`config.mk`:
```
export PLATFORM = ihp-sg13g2
export DESIGN_NAME = button_mode_select
export DESIGN_NICKNAME = d
export VERILOG_FILES = /design/src/rtl/button_mode_select.sv
export SDC_FILE = /design/constraint.sdc
export NUM_CORES = 1
export LEC_CHECK = 0
export ABC_AREA = 1
export BUFFER_PORTS_ARGS = -buffer_cell sg13g2_buf_4
export CAP_MARGIN = 40
export CELL_PAD_IN_SITES_DETAIL_PLACEMENT = 1
export CELL_PAD_IN_SITES_GLOBAL_PLACEMENT = 2
export CORE_MARGIN = 20
export CORE_UTILIZATION = 40
export DETAILED_ROUTE_END_ITERATION = 16
export PLACE_DENSITY = 0.85
export SLEW_MARGIN = 10
export SYNTH_ARGS = -nofsm -noshare
export SYNTH_HDL_FRONTEND = slang
export SYNTH_SLANG_ARGS = --single-unit
```
`constraint.sdc`:
```
create_clock -name clk -period 5.75 [get_ports clk]
set_input_delay 0.2875 -clock clk [delete_from_list [all_inputs] [get_ports clk]]
set_output_delay 0.2875 -clock clk [all_outputs]
set_load 0.05 [all_outputs]
```
`src/rtl/button_mode_select.sv`:
```
// Up/down push-button mode selector: per-button synchroniser, debouncer and
// hold/auto-repeat FSM stepping a bounded mode index with wrap or saturate.
module button_mode_select #(
   parameter int NUM_MODES       = 4,
   parameter int RESET_SEL       = 0,
   parameter int WRAP            = 1,
   parameter int DEBOUNCE_CYCLES = 1000000,
   parameter int HOLD_CYCLES     = 50000000,
   parameter int REPEAT_CYCLES   = 10000000,
   localparam int SEL_W          = (NUM_MODES > 1) ? $clog2(NUM_MODES) : 1
) (
   input  logic             clk,
   input  logic             rst,
   input  logic             btn_up,
   input  logic             btn_down,
   output logic [SEL_W-1:0] sel,
   output logic             sel_changed,
   output logic             btn_up_db,
   output logic             btn_down_db
);

   localparam int DB_W      = $clog2(DEBOUNCE_CYCLES + 1);
   localparam int HR_MAX    = (HOLD_CYCLES > REPEAT_CYCLES) ? HOLD_CYCLES : REPEAT_CYCLES;
   localparam int HR_W      = (HR_MAX > 1) ? $clog2(HR_MAX) : 1;
   localparam int HOLD_LAST = (HOLD_CYCLES > 0) ? HOLD_CYCLES - 1 : 0;
   localparam int REP_LAST  = (REPEAT_CYCLES > 0) ? REPEAT_CYCLES - 1 : 0;
   localparam logic [SEL_W-1:0] SEL_LAST = SEL_W'(NUM_MODES - 1);

   typedef enum logic [1:0] {IDLE, HELD, REPEAT} state_t;

   logic [1:0] raw;
   logic [1:0] db;
   logic [1:0] step;

   assign raw = {btn_down, btn_up};

   genvar i;
   generate
      for (i = 0; i < 2; i++) begin : g_btn
         logic            sync_a;
         logic            sync_b;
         logic            db_q;
         logic [DB_W-1:0] db_cnt;
         state_t          state;
         logic [HR_W-1:0] hr_cnt;
         logic            step_req;

         // Two-flop synchroniser followed by the stable-level debouncer
         always_ff @(posedge clk or posedge rst) begin
            if (rst) begin
               sync_a <= 1'b0;
               sync_b <= 1'b0;
               db_q   <= 1'b0;
               db_cnt <= {DB_W{1'b0}};
            end else begin
               sync_a <= raw[i];
               sync_b <= sync_a;
               if (sync_b == db_q) begin
                  db_cnt <= {DB_W{1'b0}};
               end else if (db_cnt == DB_W'(DEBOUNCE_CYCLES)) begin
                  db_q   <= sync_b;
                  db_cnt <= {DB_W{1'b0}};
               end else begin
                  db_cnt <= db_cnt + DB_W'(1);
               end
            end
         end

         // Press / hold / auto-repeat state machine
         always_ff @(posedge clk or posedge rst) begin
            if (rst) begin
               state  <= IDLE;
               hr_cnt <= {HR_W{1'b0}};
            end else begin
               case (state)
                  IDLE: begin
                     hr_cnt <= {HR_W{1'b0}};
                     if (db_q) state <= HELD;
                  end
                  HELD: begin
                     if (!db_q) begin
                        state  <= IDLE;
                        hr_cnt <= {HR_W{1'b0}};
                     end else if ((hr_cnt == HR_W'(HOLD_LAST)) && (REPEAT_CYCLES != 0)) begin
                        state  <= REPEAT;
                        hr_cnt <= {HR_W{1'b0}};
                     end else if (hr_cnt != HR_W'(HOLD_LAST)) begin
                        hr_cnt <= hr_cnt + HR_W'(1);
                     end
                  end
                  REPEAT: begin
                     if (!db_q) begin
                        state  <= IDLE;
                        hr_cnt <= {HR_W{1'b0}};
                     end else if (hr_cnt == HR_W'(REP_LAST)) begin
                        hr_cnt <= {HR_W{1'b0}};
                     end else begin
                        hr_cnt <= hr_cnt + HR_W'(1);
                     end
                  end
                  default: begin
                     state  <= IDLE;
                     hr_cnt <= {HR_W{1'b0}};
                  end
               endcase
            end
         end

         // IDLE with db high can only mean the level has just risen
         always_comb begin
            step_req = 1'b0;
            case (state)
               IDLE:    step_req = db_q;
               HELD:    step_req = db_q && (hr_cnt == HR_W'(HOLD_LAST)) && (REPEAT_CYCLES != 0);
               REPEAT:  step_req = db_q && (hr_cnt == HR_W'(REP_LAST));
               default: step_req = 1'b0;
            endcase
         end

         assign db[i]   = db_q;
         assign step[i] = step_req;
      end
   endgenerate

   assign btn_up_db   = db[0];
   assign btn_down_db = db[1];

   logic [SEL_W-1:0] sel_next;

   // Next index; coincident up and down requests cancel
   always_comb begin
      sel_next = sel;
      case (step)
         2'b01: begin
            if (sel != SEL_LAST) begin
               sel_next = sel + SEL_W'(1);
            end else if (WRAP != 0) begin
               sel_next = {SEL_W{1'b0}};
            end else begin
               sel_next = sel;
            end
         end
         2'b10: begin
            if (sel != {SEL_W{1'b0}}) begin
               sel_next = sel - SEL_W'(1);
            end else if (WRAP != 0) begin
               sel_next = SEL_LAST;
            end else begin
               sel_next = sel;
            end
         end
         default: sel_next = sel;
      endcase
   end

   // Index register and change strobe
   always_ff @(posedge clk or posedge rst) begin
      if (rst) begin
         sel         <= SEL_W'(RESET_SEL);
         sel_changed <= 1'b0;
      end else begin
         sel         <= sel_next;
         sel_changed <= (sel_next != sel);
      end
   end

endmodule

```
-- After elaboration in Yosys (flattened, before gate mapping)
Index checks and enable logic that the tools add are counted.
- bits of input ports: 4
- logic and storage cells: 90
- register bits: 105
- output and inout port bits: 5
- reduce and logical (&&, ||, !) cells: 11
- $add $sub $neg: 6
- eq/ne operators: 26
- multiplexer cells: 31
- bitwise logic cells: 2
- operators with widths (operator ; count):
    $mux W26 ; 10
    $pmux W26 S2 ; 2
    $mux W20 ; 4
    $add A26 B1 Y26 const B ; 2
    $eq A26 B24 Y1 const B ; 2
    $eq A26 B26 Y1 const B ; 2
    $ne A26 B26 Y1 const B ; 2
    $add A20 B1 Y20 const B ; 2
    $eq A20 B20 Y1 const B ; 2
    $mux W2 ; 10
    $pmux W2 S3 ; 2
    $ne A2 B2 Y1 const B ; 5
    $ne A4 B4 Y1 const B ; 2
    $eq A2 B1 Y1 const B ; 3
    $eq A2 B2 Y1 const B ; 3
    $ne A3 B3 Y1 const B ; 2
    $pmux W1 S3 ; 2
    $reduce_and A3 Y1 ; 2
    $logic_and A1 B1 Y1 ; 4
    $logic_not A2 Y1 ; 2
    $pmux W2 S2 ; 1
    $reduce_and A2 Y1 ; 2
    $add A2 B1 Y2 const B ; 1
    $eq A1 B1 Y1 ; 2
    other kinds (4) ; 5

-- Longest topological paths before layout
Gate-level depths: netlist of the first run.
- depth in word-level cells: 6
- mapped depth: 17
- depth with buffers taken out: 17

-- Least setup slack after synthesis of the first run
Ideal clock, no wire load.
- kind: reg2reg
- start: register g_btn[0].hr_cnt[0]
- end: register g_btn[0].hr_cnt[25]
- stages on the path, launching flop included: 12
- buffers on the path: 0
- setup time: 119 ps
- arrival: 1588 ps
- path slack: 4043 ps
- required time: 5631 ps
- clock period less this slack: 1707 ps
- path through: dfrbpq_1 > nand2_2 > nor3_2 > nand4_1 > nor3_2 > nand4_1 > nor3_2 > nand4_1 > nor3_2 > nand2_2 > nand2_2 > nor2b_2
- word-level cells in the longest chain between the ends: 5
- elaborated cells between the ends (all ways): 11
- those cells by class: add/sub: 1; eq/ne: 4; mux: 6
- RTL lines (item ; RTL line ; RTL):
    from (decl) ; 45 ; logic [HR_W-1:0] hr_cnt;
    from (signal assigned) ; 73 ; hr_cnt <= {HR_W{1'b0}};
    from (signal assigned) ; 77 ; hr_cnt <= {HR_W{1'b0}};
    from (signal assigned) ; 83 ; hr_cnt <= {HR_W{1'b0}};
    $add A26 B1 Y26 ; 88, 98 ;
    $mux W26 ; 87 ; end else if (hr_cnt != HR_W'(HOLD_LAST)) begin
    $mux W26 ; 84 ; end else if ((hr_cnt == HR_W'(HOLD_LAST)) && (REPEAT_CYCLES != 0)) begin
    $mux W26 ; 81 ; if (!db_q) begin
    $pmux W26 S2 ; 75 ; case (state)
Parallel ways exist; a longest one is shown, timed or not. The select of a mux whose other input is x is not followed.
A chain may end at the register's enable or synchronous reset.

-- Worst setup path after layout of the first run
Same ends and word-level chain as after synthesis.

==> impl_metrics.csv, run 1 <==
group,metric,value,unit
status,status,"complete, but fails checks",
status,violations,"fanout limit",
power,p_sw,0.0002244,W
detailed_routing,vias,3646,
synthesis,synth_warnings,1,
timing,drv_fanout,1,
power,p_per_area,166.4,mW/mm^2
detailed_routing,antenna_left,0,
synthesis,netlist_instances,555,
timing,fin_crit_sh,35.55,%
global_route,antenna_found_initial,0,
detailed_routing,via_per_inst,6.077,
timing,relSlewSlack,89.18,%
synthesis,synth_seq_cells,105,
timing,fin_tns_setup,0,ns
job,drv_cap,0,
clocking,cts_buffers,17,
worst_hold_path,hold_class,"in2reg",
synthesis,yosysTopAreaCellShare,58.05,%
setup_path,critical_path_arrival,2.22,ns
place,place_hpwl,10.51,mm
clocking,cts_setup_buffers,0,
detailed_routing,wl,13.69,mm
clocking,htreeDepth,4,
finish,area_delta_synth_final,11.26,%
timing,drv_slew,0,
clocking,clock-root-buffer,"buf_8",
power,p_int,0.001416,W
worst_hold_path,hold_start,"btn_down",
global_route,grt_max_degree,17,
power,p_leak,704.8,nW
detailed_routing,dr.pass1.iters,4,
place,port_buffers,8,
power,ir_worst_vdd,0.001443,V
setup_path,r2r_cells,11,
power,power_frac_seq,60.6,%
timing,worstMarginPinSlew,0.2712,ns
clocking,max-clock-path-buffers,2,
synthesis,syn_area_per_cell,15.97,sq um
place,globalplace.congestion,0.4741,
synthesis,yosysMostFrequentCell,"nor2_1",
synthesis,ys.flop_type,"dfrbpq_1",
die,fp.coreArea,0.02130,sq mm
clocking,clkSinkCount,105,
power,comb_power_share,1.1,%
detailed_routing,drt_iter0_markers,94,
power,p_clk_share,38.3,%
synthesis,yosys-top-cells-count,"nor2_1 (109), dfrbpq_1 (105), nor3_1 (88)",
setup_path,start_kind,"flip-flop",
finish,drive_gt1_share,8.833,%
finish,diodes,0,
synthesis,yosysUniqueCellTypes,26,
setup_path,critPathMaxFanout,4,
finish,nFillCells,1437,
timing,max_freq,489.2,MHz
clocking,clock_latency,0.29,ns
clocking,cts_tree,"done",
synthesis,synthesis.nets,559,
global_route,overflow,0,
die,dieHeight,188.8,microns
setup_path,cp.required,5.93,ns
synthesis,synth.area.top_cells,"dfrbpq_1 (58%), nor3_1 (9.0%), nor2_1 (8.9%)",
place,placed_cell_area,0.009072,sq mm
timing,fin_crit,2.044,ns
die,num_rows,38,
timing,skew,0.002537,ns
synthesis,synth_top_area_cell,"dfrbpq_1",
die,start_util,41.59,%
synthesis,yosysSeqAreaShare,58.05,%
timing,finalHoldViolations,0,
clocking,clkTransAtPathRegs,0.03,ns
clocking,ctsHoldBuffers,0,
detailed_routing,drc,0,
setup_path,startpoint,"g_btn[0].hr_cnt[0]",
global_route,grt_pass1_vias,3959,
global_route,track_usage,5.529,%
die,die_x,188.8,microns
timing,setup_viol,0,
synthesis,syn_area,0.008862,sq mm
clocking,cts_resized,0,
setup_path,crit-reg2reg-launch,"g_btn[0].hr_cnt[0]",
finish,design_area,0.009859,sq mm
setup_path,end_kind,"flip-flop",
die,taps,0,
finish,fin_nets,599,
die,dieArea,0.03566,sq mm
worst_hold_path,min_path_cells,1,
power,switching_share,13.68,%
setup_path,worstSetupPathType,"reg2reg",
die,io-pin-count,9,
global_route,grt_pass1_wl,23.63,mm
timing,rsz0062_at_grt,"no",
detailed_routing,wl_per_cell,22.82,microns
final timing paths:
path / slack (ns) / endpoint
max: 3.71 / g_btn[0].hr_cnt[25]
min: 0.08 / g_btn[1].sync_a
max reg2reg: 3.71 / g_btn[0].hr_cnt[25]
min reg2reg: 0.19 / g_btn[0].sync_b
max in group asynchronous: 4.41 / g_btn[0].hr_cnt[1]
min in group asynchronous: 0.28 / g_btn[0].db_cnt[6]
critical path, stage by stage (launching register included):
cell	delay [ns]
dfrbpq_1	0.21
nand2_2	0.08
nor3_2	0.13
nand4_1	0.26
nor3_2	0.18
nand4_1	0.22
nor3_2	0.17
nand4_1	0.27
nor3_2	0.19
nand2_2	0.09
nand2_2	0.04
nor2b_2	0.09
through the flow:
step | hold slack, ns | power, W | util, % | std cells | setup slack (ns)
floorplan | 0.1836 | 0.001017 | - | 555 | 3.449
global placement | 0.1885 | 0.001021 | 42.58 | 576 | 3.858
detailed placement | 0.1853 | 0.001022 | 42.58 | 576 | 3.698
CTS | 0.05931 | 0.001656 | 46.28 | 600 | 3.672
global route | 0.04863 | 0.001683 | 46.28 | 600 | 3.435
finish | 0.07931 | 0.001641 | 46.28 | 600 | 3.706
flip-flops by register name, summed over array words and instances (netlist names):
register,cells
btn_up_db,1
g_btn.sync_a,2
g_btn.sync_b,2
g_btn.hr_cnt,52
sel_changed,1
btn_down_db,1
g_btn.db_cnt,40
g_btn.state,4
sel,2
power by group through the flow:
stage                     combinational (W)  clock (W)  sequential (W)
after floorplan                   0.0000113          0         0.00101
after global placement            0.0000186          0         0.00100
after detailed placement          0.0000190          0         0.00100
after CTS                         0.0000191   0.000644        0.000993
after global routing              0.0000210   0.000669        0.000993
final                             0.0000185   0.000629        0.000993
routing by layer:
metal / wire, microns / global-route usage [%]
Metal2: 7876 / 14.45
Metal3: 5696 / 8.329
Metal4: 112 / 0.04973
Metal5: 4 / 0
logic make-up (layout without fill, tap and decap cells):
| logic type | count (synthesis) | after routing | share of synthesized area, % |
|---|---|---|---|
| compound gates | 12 | 12 | 1.269 |
| flops | 105 | 105 | 58.05 |
| mux | 2 | 2 | 0.4095 |
| buf+inv | 90 | 135 | 5.651 |
| simple gates | 339 | 339 | 33.48 |
| xor+xnor | 7 | 7 | 1.147 |
area by class of cell:
type	instances	area [sq um]	share of cell area [%]
Inverter	84	457.2	4.637
Clock inverter	7	38.10	0.3865
Multi-Input combinational cell	360	3217	32.63
Sequential cell	105	5144	52.17
Timing Repair Buffer	27	254.0	2.576
Clock buffer	17	749.3	7.600
placed cells by master (no fill, tap or decap):
master    netlist  layout
nand3_1        15      15
a21oi_1         9       9
nor2b_1        10      10
buf_16          0      16
inv_1          84      91
nor3_1         88      88
xor2_1          2       2
nor2_1        109     109
nand2_1        55      55
dfrbpq_1      105     105
or4_1           1       1
and3_1          2       2
mux2_1          2       2
and2_1          2       2
buf_4           0       8
nand3b_1        1       1
nor4_2          2       2
nor2_2          2       2
nor3_2          7       7
nor4_1          9       9
buf_1           6      19
a21o_1          1       1
xnor2_1         5       5
nand2b_1        4       4
nor2b_2        10      10
o21ai_1         2       2
buf_8           0       1
nand2_2         7       7
nand4_1        15      15
Note: power is estimated with default switching activity, not from simulation.
==> inputs of run 2 (changes only) <==
CORE_UTILIZATION = 38   (was 40)
PLACE_DENSITY = 0.84   (was 0.85)
clock period = 1.7 ns   (was 5.75 ns; I/O delays follow)
==> impl_metrics.csv, run 2 (synthesized netlist as in run 1, its figures left out) <==
group,metric,value,unit
timing,drv_fanout,1,
power,ir_worst_vdd,0.005113,V
setup_path,critPathMaxFanout,4,
global_route,top_usage_layer,"Metal2",
finish,fin_nets,686,
finish,area_delta_synth_final,21.58,%
setup_path,r2r_cells,13,
timing,worstMarginPinSlew,0.2836,ns
die,die_x,192.7,microns
clocking,htreeDepth,4,
finish,nFillCells,1550,
power,power,0.005570,W
global_route,grt_pass1_wl,24.67,mm
finish,largest_reg_flops,52,
job,drv_cap,0,
setup_path,critical_path_arrival,1.87,ns
global_route,track_usage,5.648,%
clocking,clkTransAtPathRegs,0.03,ns
timing,rsz0062_at_grt,"yes",
die,num_rows,39,
detailed_routing,antenna_left,0,
die,fp.coreArea,0.02243,sq mm
clocking,max-clock-path-buffers,2,
die,dieArea,0.03714,sq mm
global_route,grtUsagemetal3,8.748,%
clocking,clock-root-buffer,"buf_8",
detailed_routing,drc,0,
timing,finalHoldViolations,0,
detailed_routing,via_per_inst,5.748,
timing,relSlewSlack,88.69,%
detailed_routing,dr.pass1.iters,4,
timing,skew,0.005891,ns
die,io-pin-count,9,
global_route,grtUsagemetal2,14.48,%
place,port_buffers,8,
worst_hold_path,hold_class,"in2async",
setup_path,cp.required,1.87,ns
timing,fin_crit,1.691,ns
finish,drive_gt1_share,19.07,%
global_route,grtUsagemetal4,0,%
power,p_leak,709.3,nW
finish,diodes,0,
die,dieHeight,192.7,microns
timing,max_freq,591.5,MHz
timing,fin_crit_sh,99.45,%
setup_path,worstSetupPathType,"reg2reg",
detailed_routing,wl,15.02,mm
place,globalplace.congestion,0.4755,
global_route,grt_pass1_vias,4212,
power,p_per_area,517.0,mW/mm^2
clocking,clock_latency,0.30,ns
timing,drv_slew,0,
global_route,overflow,0,
global_route,grt_max_degree,17,
status,violations,"fanout limit",
timing,setup_viol,0,
place,place_hpwl,10.64,mm
clocking,cts_tree,"done",
die,taps,0,
clocking,clkSinkCount,105,
detailed_routing,vias,3949,
global_route,antenna_found_initial,0,
setup_path,start_kind,"flip-flop",
finish,final_common_cell,"nor2_1",
clocking,cts_buffers,17,
status,status,"complete, but fails checks",
setup_path,end_kind,"flip-flop",
finish,utilization,48.03,%
finish,final_cell_mix,"nor2_1 (99), dfrbpq_1 (96), buf_1 (89)",
finish,top_regs,"g_btn.hr_cnt (52), g_btn.db_cnt (40), g_btn.state (4)",
finish,regMostFlops,"g_btn.hr_cnt",
die,start_util,39.50,%
detailed_routing,wl_per_cell,21.86,microns
timing,fin_tns_setup,0,ns
detailed_routing,drt_iter0_markers,135,
timing,fin_hold_ws,0.05206,ns
## run 2: changes by cell type in the layout (fill, tap and decap cells not counted), moves of 10 or more
cell | before | now
buf_1 | 19 | 89
nor2_2 | 2 | 12
nor2_1 | 109 | 99
nand2_1 | 55 | 37
buf_2 | 0 | 15
nand2_2 | 7 | 25
## run 2: where the power goes
group	internal, W	switching (W)
Sequential	0.00336	0.00000456
Clock	0.00142	0.000713
Combinational	0.0000224	0.0000544
## run 2: cell type report
| type | count | area (sq um) | area share, % |
|---|---|---|---|
| Inverter | 84 | 471.7 | 4.379 |
| Sequential cell | 105 | 5160 | 47.89 |
| Timing Repair Buffer | 114 | 930.8 | 8.639 |
| Clock inverter | 7 | 38.10 | 0.3537 |
| Multi-Input combinational cell | 360 | 3424 | 31.78 |
| Clock buffer | 17 | 749.3 | 6.955 |
## run 2: routing by layer
metal   routed length (microns)  part of all wire (%)
Metal2                     8745                    58
Metal3                     6120                    41
Metal4                      150                   1.0
Metal5                        0                     0
## run 2: stage by stage
stage	instance area (sq um)	worst slack [ns]	instances
after floorplan	8863	-0.006835	555
after global placement	9364	0.02776	616
after detailed placement	9364	-0.01899	616
after CTS	10350	0.0004334	663
after global routing	10770	-0.1635	687
final	10770	0.009290	687
## run 2: final timing paths
check / endpoint / from / slack (ns)
max: g_btn[0].hr_cnt[25] / g_btn[0].hr_cnt[0] / 0.009
min: g_btn[1].db_cnt[1] / rst / 0.05
max reg2reg: g_btn[0].hr_cnt[25] / g_btn[0].hr_cnt[0] / 0.009
min reg2reg: g_btn[1].sync_b / g_btn[1].sync_a / 0.20
max in group asynchronous: g_btn[0].hr_cnt[2] / rst / 1.11
min in group clk: g_btn[1].sync_b / g_btn[1].sync_a / 0.20
## run 2: timing repair
action,CTS,global route
setup endpoints to repair,7,29
setup buffers,21,27
pin swaps,5,29
gates resized for setup,4,71
hold buffers,2,0
hold endpoints to repair,2,0
## run 2: critical path, cell delays in order (launching register included)
cell and delay (ns):
dfrbpq_2 0.19, nand2_2 0.07, nor3_2 0.09, nand4_1 0.10, buf_2 0.11, nor3_2 0.09, nand4_1 0.17, nor3_2 0.12
nand4_1 0.13, buf_1 0.11, nor3_2 0.18, nand2_2 0.10, nand2_2 0.04, nor2b_2 0.09
